<file path="src/rtl/bus_control_sequencer_if.sv">
// Enable/strobe bundle between the bus control sequencer and the datapath.
// The sequencer is the master: it takes start and the IR word, and drives
// every enable, select and status signal.
interface bus_control_sequencer_if;
  logic        start;
  logic [31:0] ir;
  logic [24:0] out_en;
  logic [24:0] in_en;
  logic        read;
  logic [5:0]  alu_sel;
  logic        busy;
  logic        done;
  logic        err;
  logic [15:0] instr_count;

  modport master (
    input  start, ir,
    output out_en, in_en, read, alu_sel, busy, done, err, instr_count
  );

  modport slave (
    output start, ir,
    input  out_en, in_en, read, alu_sel, busy, done, err, instr_count
  );
endinterface

</file>
<file path="src/rtl/bus_control_sequencer.sv">
// Fetch/execute sequencer for the shared 32-bit bus datapath. It walks
// T0..T6 and drives the one-hot bus source enables, the register loads,
// the MDR read select and the ALU op. Outputs are decoded from the state
// register and the live IR, because IR only settles at the start of T3.
module bus_control_sequencer (
  input  logic                          clock,
  input  logic                          clr,
  bus_control_sequencer_if.master       bus
);

  typedef enum logic [3:0] {
    IDLE, T0, T1, T2, T3, T4, T5, T6, HALTED
  } state_t;

  // Bus bit positions for the special registers
  localparam int HI_B   = 16;
  localparam int LO_B   = 17;
  localparam int ZHI_B  = 18;
  localparam int ZLO_B  = 19;
  localparam int PC_B   = 20;
  localparam int IR_B   = 21;
  localparam int MDR_B  = 22;
  localparam int MAR_B  = 23;
  localparam int Y_B    = 24;

  localparam logic [4:0] OP_MUL  = 5'h10;
  localparam logic [4:0] OP_DIV  = 5'h11;
  localparam logic [4:0] OP_NOP  = 5'h1E;
  localparam logic [4:0] OP_HALT = 5'h1F;

  state_t      state;
  logic [15:0] instr_count_q;
  logic        err_q;

  logic [4:0]  opcode;
  logic [3:0]  ra, rb, rc;
  logic        is_rtype, is_muldiv;

  logic [24:0] out_en_c, in_en_c;
  logic        read_c;
  logic [5:0]  alu_sel_c;

  assign opcode    = bus.ir[31:27];
  assign ra        = bus.ir[26:23];
  assign rb        = bus.ir[22:19];
  assign rc        = bus.ir[18:15];
  assign is_rtype  = (opcode[4] == 1'b0);
  assign is_muldiv = (opcode == OP_MUL) || (opcode == OP_DIV);

  // State, fetch counter and sticky error; reset wins over everything
  always_ff @(posedge clock) begin
    if (!clr) begin
      state         <= IDLE;
      instr_count_q <= 16'h0000;
      err_q         <= 1'b0;
    end else begin
      case (state)
        IDLE:   if (bus.start) state <= T0;
        T0:     state <= T1;
        T1:     state <= T2;
        T2: begin
          state         <= T3;
          instr_count_q <= instr_count_q + 16'd1;
        end
        T3: begin
          if (is_rtype || is_muldiv) state <= T4;
          else if (opcode == OP_NOP) state <= T0;
          else if (opcode == OP_HALT) state <= HALTED;
          else begin
            err_q <= 1'b1;
            state <= HALTED;
          end
        end
        T4:     state <= T5;
        T5:     state <= is_muldiv ? T6 : T0;
        T6:     state <= T0;
        HALTED: begin
          if (bus.start) begin
            err_q <= 1'b0;
            state <= T0;
          end
        end
        default: state <= IDLE;
      endcase
    end
  end

  // Per-state control word; everything idles at zero
  always_comb begin
    out_en_c  = '0;
    in_en_c   = '0;
    read_c    = 1'b0;
    alu_sel_c = '0;
    case (state)
      T0: begin
        out_en_c[PC_B]   = 1'b1;
        in_en_c[MAR_B]   = 1'b1;
        in_en_c[ZHI_B]   = 1'b1;
        in_en_c[ZLO_B]   = 1'b1;
        alu_sel_c        = 6'd32;
      end
      T1: begin
        out_en_c[ZLO_B]  = 1'b1;
        in_en_c[PC_B]    = 1'b1;
        in_en_c[MDR_B]   = 1'b1;
        read_c           = 1'b1;
      end
      T2: begin
        out_en_c[MDR_B]  = 1'b1;
        in_en_c[IR_B]    = 1'b1;
      end
      T3: begin
        if (is_rtype || is_muldiv) begin
          out_en_c       = 25'(1) << rb;
          in_en_c[Y_B]   = 1'b1;
        end
      end
      T4: begin
        out_en_c         = 25'(1) << rc;
        in_en_c[ZHI_B]   = 1'b1;
        in_en_c[ZLO_B]   = 1'b1;
        alu_sel_c        = {1'b0, opcode};
      end
      T5: begin
        out_en_c[ZLO_B]  = 1'b1;
        if (is_muldiv) in_en_c[LO_B] = 1'b1;
        else           in_en_c       = 25'(1) << ra;
      end
      T6: begin
        out_en_c[ZHI_B]  = 1'b1;
        in_en_c[HI_B]    = 1'b1;
      end
      default: ;
    endcase
  end

  assign bus.out_en      = out_en_c;
  assign bus.in_en       = in_en_c;
  assign bus.read        = read_c;
  assign bus.alu_sel     = alu_sel_c;
  assign bus.busy        = (state != IDLE) && (state != HALTED);
  assign bus.done        = (state == HALTED);
  assign bus.err         = err_q;
  assign bus.instr_count = instr_count_q;

endmodule

</file>
<file path="src/flat_wrapper.sv">
// flat-port wrapper written by rule: the top's interface ports become plain ports
module bus_control_sequencer_flat 
  (clock, clr, bus_start, bus_ir, bus_out_en, bus_in_en, bus_read, bus_alu_sel, bus_busy, bus_done, bus_err, bus_instr_count);
  bus_control_sequencer_if bus_i ();
  input  logic clock;
  input  logic clr;
  input wire logic [$bits(bus_i.start)-1:0] bus_start;
  input wire logic [$bits(bus_i.ir)-1:0] bus_ir;
  output wire logic [$bits(bus_i.out_en)-1:0] bus_out_en;
  output wire logic [$bits(bus_i.in_en)-1:0] bus_in_en;
  output wire logic [$bits(bus_i.read)-1:0] bus_read;
  output wire logic [$bits(bus_i.alu_sel)-1:0] bus_alu_sel;
  output wire logic [$bits(bus_i.busy)-1:0] bus_busy;
  output wire logic [$bits(bus_i.done)-1:0] bus_done;
  output wire logic [$bits(bus_i.err)-1:0] bus_err;
  output wire logic [$bits(bus_i.instr_count)-1:0] bus_instr_count;
  assign bus_i.start = bus_start;
  assign bus_i.ir = bus_ir;
  assign bus_out_en = bus_i.out_en;
  assign bus_in_en = bus_i.in_en;
  assign bus_read = bus_i.read;
  assign bus_alu_sel = bus_i.alu_sel;
  assign bus_busy = bus_i.busy;
  assign bus_done = bus_i.done;
  assign bus_err = bus_i.err;
  assign bus_instr_count = bus_i.instr_count;
  bus_control_sequencer u_core (.clock(clock), .clr(clr), .bus(bus_i));
endmodule
</file>
<file path="config.mk">
export PLATFORM = asap7
export DESIGN_NAME = bus_control_sequencer_flat
export DESIGN_NICKNAME = d
export VERILOG_FILES = /design/src/rtl/bus_control_sequencer_if.sv /design/src/rtl/bus_control_sequencer.sv /design/src/flat_wrapper.sv
export SDC_FILE = /design/constraint.sdc
export NUM_CORES = 1
export LEC_CHECK = 0
export BUFFER_PORTS_ARGS = -buffer_cell BUFx2_ASAP7_75t_R
export CORE_MARGIN = 1.5
export CORE_UTILIZATION = 30
export CORNER = TC
export CTS_CLUSTER_DIAMETER = 5
export DETAILED_ROUTE_END_ITERATION = 10
export PLACE_DENSITY_LB_ADDON = 0.05
export SLEW_MARGIN = 20
export SYNTH_ARGS = -nofsm -noshare
export SYNTH_HDL_FRONTEND = slang
export SYNTH_SLANG_ARGS = --single-unit
export TNS_END_PERCENT = 5
</file>
<file path="constraint.sdc">
# times in ps, capacitances in fF
create_clock -name clock -period 280 [get_ports clock]
set_input_delay 14 -clock clock [delete_from_list [all_inputs] [get_ports clock]]
set_output_delay 14 -clock clock [all_outputs]
set_load 0.5 [all_outputs]
</file>
==> key figures, run 1 <==
Status
  • Status: complete, but fails checks
  • Failing checks: negative setup slack

Drt
  • DR WL M3: 304 µm
  • Drt first-iter violations: 41
  • WL M4: 103 µm
  • Routed length on M2: 272 µm
  • Routed Antenna Nets: 0
  • DR WL/cell: 1.82 µm
  • Vias per cell: 6.11
  • # DRC: 0
  • Routed wire length: 720 µm
  • Via Count: 2421
  • Pre-antenna DRT Iters: 2

Synth
  • FF+latch count, synth: 21
  • Primary FF master, synth: DFFHQNx1
  • Syn. warnings: 1
  • Synth Instances: 235
  • Synth async-reset ratio: 0%
  • Synth top area share: 24.0%
  • Post-synth top cells: 36 x INVx1, 25 x NOR2x1, 24 x BUFx2
  • Cell taking the most area after synthesis: DFFHQNx1
  • Sequential area share after synthesis: 24.0%
  • Main area contributors after synthesis: DFFHQNx1 24%, NOR2x1 8.6%, AO32x1 7.3%
  • Most common cell in the netlist: INVx1
  • Mapped cell area: 25.5 µm²
  • Synthesized area per cell: 0.109 µm²
  • Post-synth cell types: 26

Floorplanning
  • Initial core utilization: 31.2%
  • Top Ports: 111
  • Core area: 81.8 µm²
  • DIE WIDTH: 12.2 µm
  • Die area: 150 µm²
  • Die Y: 12.2 µm
  • Num rows: 33

Timing
  • Final min period: 293 ps
  • Count of final max-slew check failures: 0
  • Fin worst setup slack: -13.1 ps
  • Slew margin rel.: 75.9%
  • Final period util: 105%
  • FMAX: 3410 MHz
  • Least-Margin Pin Slew: 77.2 ps
  • Hold slack: 3.59 ps
  • RSZ-0062 raised after global routing: yes
  • Setup TNS: -278 ps
  • Clk_skew: 4.12 ps
  • Final setup viols: 32
  • Final hold violations: 0

Setup path
  • Crit path kind: reg -> out
  • Worst EP required: 266 ps
  • Crit path from: u_core.state[0]
  • CP Max Fanout: 6
  • Crit end category: primary output
  • R2r startpoint: u_core.bus.instr_count[3]
  • Worst Setup EP: bus_in_en[10]
  • Critical path launch point type: flip-flop
  • Worst R2R End: u_core.bus.instr_count[10]
  • Setup slack, reg-to-reg: 10 ps
  • Worst Path Arrival: 279 ps
  • FF-to-FF path depth: 5

Clock tree
  • CTS Buf Count: 3
  • CTS Sinks: 21
  • Clk root buf: BUFx2
  • Max Root-Sink Buffers: 2
  • Worst-path clk slew: 37 ps
  • Clock Latency Late Sink: 48 ps
  • Maximum level of the CTS H-tree: 1
  • TritonCTS clock tree: done

Final layout
  • Layout area overhead: 36.7%
  • Final net count: 366
  • Final cell count without fillers: 396
  • Layout cell share with drive strength beyond 1: 46.1%
  • Antenna Cells: 0
  • Final Cell Area: 34.9 µm²

Power
  • Cell Pwr Density: 5330 nW/µm²
  • Leak: 35.8 nW
  • Worst vdd ir: 0.00142 V

Min path
  • Worst hold path class: in -> reg
  • WHS Path Cells: 3
  • Hold path start: bus_start

GRT
  • Total gr overflow: 0
  • First-pass GRT wire length: 1140 µm
  • Largest net degree at the start of global routing: 21
  • Vias in the first global route: 2340
  • GRT Total Usage: 5.75%

Placed design
  • Placed Area: 33.8 µm²
  • Final GP Congestion: 0.537
  • DP HPWL: 581 µm
  • Input/output buffers: 90
  • Place WS: 14.7 ps
  • Cells after DPL: 386

Run
  • Max-Cap Viols: 0
critical path: stages, from the launching register on:
cell	delay, ps
DFFHQNx1	73
NAND2x2	22
OR3x1	42
OR4x1	57
NOR2x1	17
BUFx3	18
cells by family (layout without fill, tap and decap cells):
logic type                count (synthesis)  in the layout  synth area share [%]
xor gates and xnor gates                  3              3                  1.88
DFF                                      21             21                  24.0
buffers and inverters                    61            151                  13.4
other                                     1              5                 0.171
AOI/OAI and AO/OA                        42             42                  20.2
and+or+nand+nor                         107            108                  40.4
through the flow:
stage / power (mW) / utilization [%]
detailed placement: 0.144 / 41.4
floorplan: 0.127 / -
global placement: 0.144 / 41.4
finish: 0.186 / 42.7
CTS: 0.188 / 42.7
global route: 0.192 / 42.7
flip-flops by register name, indices dropped and copies added, names as in the netlist:
signal,count
u_core.bus.instr_count,16
u_core.state,4
u_core.bus.err,1
worst min path at each step:
stage,to
detailed placement,u_core.bus.instr_count[10]
CTS,u_core.state[0]
floorplan,bus_in_en[14]
global placement,u_core.bus.instr_count[10]
global route,u_core.state[0]
finish,u_core.state[0]
cell usage in the layout, fill, tap and decap left out, types with 2 or more instances in the layout:
| cell type | netlist | final |
|---|---|---|
| BUFx2 | 24 | 83 |
| INVx1 | 36 | 36 |
| BUFx3 | 1 | 31 |
| NOR2x1 | 25 | 25 |
| DFFHQNx1 | 21 | 20 |
| AND3x1 | 17 | 17 |
| AO32x1 | 16 | 16 |
| AND2x2 | 14 | 14 |
| OR3x1 | 13 | 13 |
| OR5x1 | 8 | 8 |
| OAI21x1 | 8 | 8 |
| OA21x2 | 7 | 7 |
| OR4x1 | 6 | 5 |
| NAND2x1 | 6 | 5 |
| OR2x2 | 5 | 5 |
| NOR3x1 | 5 | 5 |
| TIELOx1 | 1 | 5 |
| OA31x2 | 4 | 4 |
| AND4x1 | 3 | 3 |
| AND5x1 | 3 | 3 |
| AO21x1 | 3 | 3 |
| XNOR2x2 | 3 | 3 |
| NAND3x1 | 2 | 2 |
| AOI21x1 | 2 | 2 |
routing by layer:
layer | track usage [%] | share of wire [%] | up-vias
M5 | 2.16 | 5.4 | 0
M3 | 10.3 | 42 | 161
M1 | - | - | 999
M7 | 0 | 0 | -
M4 | 3.70 | 14 | 42
M2 | 12.1 | 38 | 1219
M6 | 0 | 0 | 0
power by group:
part | leakage, nW | total [mW] | internal [mW] | switching [mW]
registers | 4.66 | 0.0926 | 0.0905 | 0.00208
clock network | 0.273 | 0.0430 | 0.0146 | 0.0284
logic | 30.9 | 0.0504 | 0.0235 | 0.0269
what timing repair did:
| action | CTS | global route |
|---|---|---|
| pin swaps | 5 | 2 |
| setup endpoints to repair | 32 | 36 |
| gates resized for setup | 14 | 1 |
| hold buffers | 0 | 0 |
| cloned | 1 | 0 |
| setup buffers | 5 | 0 |
area by class of cell:
type / count / area [µm²]
clock buffer: 4 / 0.292
fill: 496 / 46.9
inverter: 36 / 1.57
multi-input combinational: 153 / 16.2
sequential: 21 / 6.14
tap: 66 / 1.92
tie: 5 / 0.219
timing repair buffer: 111 / 8.62
Note: power is estimated with default switching activity, not from simulation.
==> inputs of run 2 (changes only) <==
--- a/config.mk
+++ b/config.mk
@@ -7,11 +7,12 @@
 export LEC_CHECK = 0
 export BUFFER_PORTS_ARGS = -buffer_cell BUFx2_ASAP7_75t_R
 export CORE_MARGIN = 1.5
-export CORE_UTILIZATION = 30
+export CORE_UTILIZATION = 45
 export CORNER = TC
 export CTS_CLUSTER_DIAMETER = 5
 export DETAILED_ROUTE_END_ITERATION = 10
 export PLACE_DENSITY_LB_ADDON = 0.05
+export REMOVE_ABC_BUFFERS = 1
 export SLEW_MARGIN = 20
 export SYNTH_ARGS = -nofsm -noshare
 export SYNTH_HDL_FRONTEND = slang
==> key figures, run 2 (synthesized netlist as in run 1, its figures left out) <==
Setup path
  • Critical path launch point type: flip-flop
  • Worst Path Arrival: 276 ps
  • Worst EP required: 266 ps
  • Crit path kind: reg -> out
  • CP Max Fanout: 6
  • Crit end category: primary output

Timing
  • Final period util: 104%
  • Fin worst setup slack: -10.4 ps
  • Hold slack: 3.37 ps
  • Count of final max-slew check failures: 0
  • FMAX: 3440 MHz
  • Clk_skew: 3.84 ps
  • RSZ-0062 raised after global routing: yes
  • Final min period: 290 ps
  • Final hold violations: 0
  • Slew margin rel.: 76.7%
  • Least-Margin Pin Slew: 74.7 ps
  • Final setup viols: 28

Clock tree
  • Worst-path clk slew: 35 ps
  • Maximum level of the CTS H-tree: 1
  • Clk root buf: BUFx2
  • CTS Buf Count: 3
  • TritonCTS clock tree: done
  • Clock Latency Late Sink: 47 ps
  • CTS Sinks: 21
  • Max Root-Sink Buffers: 2

Floorplanning
  • Initial core utilization: 46.7%
  • DIE WIDTH: 10.5 µm
  • Core area: 54.7 µm²
  • Top Ports: 111
  • Die Y: 10.5 µm
  • Num rows: 27
  • Die area: 111 µm²

Final layout
  • Layout area overhead: 35.6%
  • Layout cell share with drive strength beyond 1: 46.5%
  • Max reg flops: 16
  • Most common cell after layout, fill and taps aside: BUFx2
  • Final net count: 361
  • Most frequent cells in the layout: 68 x BUFx2, 41 x BUFx3, 34 x INVx1
  • Fin util: 63.3%
  • Antenna Cells: 0

Min path
  • Worst hold path class: in -> reg

Drt
  • Pre-antenna DRT Iters: 4
  • Via Count: 2414
  • # DRC: 0
  • Routed Antenna Nets: 0
  • Routed wire length: 658 µm
  • DR WL/cell: 1.74 µm
  • Drt first-iter violations: 57
  • Vias per cell: 6.37

Power
  • Final Power: 184 µW
  • Worst vdd ir: 0.00161 V
  • Leak: 36.4 nW
  • Cell Pwr Density: 5300 nW/µm²

Status
  • Failing checks: negative setup slack
  • Status: complete, but fails checks

Run
  • Max-Cap Viols: 0

GRT
  • First-pass GRT wire length: 1040 µm
  • GRT Total Usage: 7.05%
  • Vias in the first global route: 2296
  • M4 usage in global routing: 4.53%
  • M3 GRT Util: 12.5%
  • Total gr overflow: 0
  • M2 Use GR: 14.4%
  • Largest net degree at the start of global routing: 21
  • GR peak layer: M2

Placed design
  • Place WS: 17.3 ps
  • Final GP Congestion: 0.571
  • Input/output buffers: 90
  • DP HPWL: 530 µm
==> run 2: cell count changes in the layout (fill, tap and decap cells not counted), sizes merged <==
cell,previous run,this run
BUF,115,110
==> run 2: per-layer routing <==
| layer | wire [µm] | vias up |
|---|---|---|
| M1 | - | 989 |
| M2 | 241 | 1214 |
| M3 | 280 | 165 |
| M4 | 93 | 46 |
| M5 | 43 | 0 |
| M6 | 0 | 0 |
| M7 | 0 | - |
==> run 2: worst max-delay path, cell delays in order (launching register included) <==
cell      delay [ps]
DFFHQNx2          75
NAND2x2           19
OR3x1             42
OR4x1             57
NOR2x1            16
BUFx3             19
==> run 2: final cells by class <==
| class | count | area [µm²] |
|---|---|---|
| clock buffer | 4 | 0.292 |
| fill | 327 | 20.1 |
| inverter | 36 | 1.62 |
| multi-input combinational | 153 | 16.4 |
| sequential | 21 | 6.14 |
| tap | 54 | 1.57 |
| tie | 5 | 0.219 |
| timing repair buffer | 106 | 8.40 |
==> run 2: metrics by stage <==
step           instance area (µm²)  cells  TNS, ps
6_report                      34.6    379     -150
5_1_grt                       34.6    379     -409
4_1_cts                       34.3    379     -182
3_5_place_dp                  33.3    372        0
3_3_place_gp                  33.3    372        0
2_1_floorplan                 23.9    214     -287
==> run 2: what timing repair did <==
item	CTS	global route
hold buffers	0	0
gates cloned	1	0
setup endpoints to repair	32	32
pin swaps	22	7
setup buffers	2	0
gates resized for setup	26	10
==> run 2: final timing paths <==
check	startpoint	to	slack [ps]	depth (start not counted)
setup / recovery	u_core.state[0]	bus_in_en[8]	-10	5
setup reg to reg	u_core.bus.instr_count[8]	u_core.bus.instr_count[12]	13	4
hold / removal	clr	u_core.bus.instr_count[1]	3	2
hold reg to reg	u_core.bus.instr_count[10]	u_core.bus.instr_count[10]	56	1
==> run 2: power breakdown <==
group,internal (mW),switching (mW),leakage [nW]
Combinational,0.0226,0.0272,31.5
Sequential,0.0906,0.00175,4.66
Clock,0.0146,0.0268,0.273
==> inputs of run 3 (changes only) <==
--- a/config.mk
+++ b/config.mk
@@ -7,7 +7,7 @@
 export LEC_CHECK = 0
 export BUFFER_PORTS_ARGS = -buffer_cell BUFx2_ASAP7_75t_R
 export CORE_MARGIN = 1.5
-export CORE_UTILIZATION = 45
+export CORE_UTILIZATION = 47
 export CORNER = TC
 export CTS_CLUSTER_DIAMETER = 5
 export DETAILED_ROUTE_END_ITERATION = 10
==> constraint.sdc (replaced) <==
# times in ps, capacitances in fF
create_clock -name clock -period 280 [get_ports clock]
set_input_delay 84 -clock clock [delete_from_list [all_inputs] [get_ports clock]]
set_output_delay 84 -clock clock [all_outputs]
set_load 0.5 [all_outputs]
==> key figures, run 3 (synthesized netlist as in run 1, its figures left out) <==
GRT
  • Total gr overflow: 0
  • M2 Use GR: 15.5%
  • M4 usage in global routing: 4.33%
  • M3 GRT Util: 13.8%
  • Largest net degree at the start of global routing: 13
  • First-pass GRT wire length: 1080 µm
  • GR peak layer: M2
  • GRT Total Usage: 7.45%
  • Vias in the first global route: 2388

Final layout
  • Antenna Cells: 0
  • Layout area overhead: 50.2%
  • Layout cell share with drive strength beyond 1: 52.1%
  • Most frequent cells in the layout: 81 x BUFx3, 51 x BUFx2, 35 x INVx1
  • Max reg flops: 16
  • Most common cell after layout, fill and taps aside: BUFx3
  • Final cell count without fillers: 405
  • Final net count: 389

Drt
  • # DRC: 0
  • DR WL/cell: 1.67 µm
  • Pre-antenna DRT Iters: 4
  • Routed wire length: 678 µm
  • Via Count: 2577
  • Vias per cell: 6.36
  • Routed Antenna Nets: 0
  • Drt first-iter violations: 81

Timing
  • Slew margin rel.: 77.8%
  • Final min period: 355 ps
  • FMAX: 2820 MHz
  • Final period util: 127%
  • Fin worst setup slack: -75.2 ps
  • Final setup viols: 55
  • Clk_skew: 4.13 ps
  • Least-Margin Pin Slew: 71.0 ps
  • Count of final max-slew check failures: 0
  • Final hold violations: 0
  • RSZ-0062 raised after global routing: yes

Setup path
  • Critical path launch point type: flip-flop
  • Crit path from: u_core.state[2]
  • Setup slack, reg-to-reg: -0.02 ps
  • Worst EP required: 196 ps
  • CP bufs+invs: 2
  • R2r startpoint: u_core.state[2]
  • Crit path kind: reg -> out
  • Worst Path Arrival: 271 ps
  • Worst R2R End: u_core.bus.instr_count[14]
  • CP Max Fanout: 5
  • CP delay by family, top: simple AND/OR/NAND/NOR gates
  • Crit path cell chain: BUFx3 -> OR5x1 -> NOR2x1 -> AO32x1 -> BUFx2
  • CP max-delay cell: DFFHQNx1
  • Critical Path Stages: 5
  • Crit end category: primary output
  • Worst Setup EP: bus_out_en[1]
  • Largest incremental delay on the critical path: 72 ps
  • FF-to-FF path depth: 6

Clock tree
  • CTS Sinks: 21
  • Maximum level of the CTS H-tree: 1
  • CTS Hold Bufs: 0
  • Clock Latency Late Sink: 47 ps
  • Clk root buf: BUFx2
  • CTS Buf Count: 3
  • TritonCTS clock tree: done
  • Max Root-Sink Buffers: 2
  • Worst-path clk slew: 36 ps

Status
  • Failing checks: negative setup slack
  • Status: complete, but fails checks

Placed design
  • Input/output buffers: 90
  • DP HPWL: 563 µm
  • Cells after DPL: 399
  • Final GP Congestion: 0.574

Power
  • Final Power: 200 µW
  • Leak: 43.6 nW
  • Worst vdd ir: 0.00144 V
  • Cell Pwr Density: 5210 nW/µm²

Floorplanning
  • Num rows: 26
  • Top Ports: 111
  • DIE WIDTH: 10.4 µm
  • Core area: 51.6 µm²
  • Initial core utilization: 49.5%
  • Die area: 108 µm²
  • Die Y: 10.4 µm

Min path
  • Worst hold path class: reg -> reg

Run
  • Max-Cap Viols: 0
[run 3: report_power, final]
| part | total (mW) | switching [mW] | internal, mW |
|---|---|---|---|
| Combinational | 0.0664 | 0.0311 | 0.0352 |
| Clock | 0.0416 | 0.0270 | 0.0146 |
| Sequential | 0.0918 | 0.00138 | 0.0904 |
| Total | 0.200 | 0.0595 | 0.140 |
[run 3: how the worst min path moves through the flow]
stage / startpoint / endpoint / slack [ps] / cells past startpoint
2_1_floorplan: u_core.bus.instr_count[10] / u_core.bus.instr_count[10] / 54 / 1
3_3_place_gp: u_core.bus.instr_count[10] / u_core.bus.instr_count[10] / 56 / 1
3_5_place_dp: u_core.bus.instr_count[10] / u_core.bus.instr_count[10] / 56 / 1
4_1_cts: u_core.bus.instr_count[10] / u_core.bus.instr_count[10] / 55 / 1
5_1_grt: u_core.bus.instr_count[10] / u_core.bus.instr_count[10] / 57 / 1
6_report: u_core.bus.instr_count[10] / u_core.bus.instr_count[10] / 55 / 1
[run 3: repair_timing]
item | in CTS | in global routing
setup buffers | 1 | 1
setup endpoints to repair | 58 | 61
pin swaps | 28 | 6
resized for setup | 52 | 14
hold endpoints to repair | 0 | 0
[run 3: cell type report]
type                            count  area [µm²]
Multi-Input combinational cell    152        17.1
Timing Repair Buffer              135        11.5
Fill cell                         294        13.2
Inverter                           36        1.60
Sequential cell                    21        6.12
Tap cell                           52        1.52
Tie cell                            5       0.219
Clock buffer                        4       0.292
[run 3: per-stage QoR]
| stage | util, % | setup TNS [ps] | hold WS, ps | setup WS (ps) | area, µm² |
|---|---|---|---|---|---|
| finish | 74.4 | -2961 | 54.7 | -75.2 | 38.4 |
| global route | 74.4 | -3531 | 57.5 | -86.6 | 38.4 |
| CTS | 73.3 | -3006 | 54.9 | -74.1 | 37.8 |
| detailed placement | 69.4 | -1816 | 56.3 | -67.1 | 35.8 |
| global placement | 69.4 | -1797 | 56.3 | -66.0 | 35.8 |
| floorplan | - | -1188 | 54.0 | -38.4 | 23.9 |
[run 3: per-layer routing]
layer	wire length, µm	share of wire (%)
M2	251	37
M3	309	46
M4	86	13
M5	31	4.6
M6	0	0
M7	0	0
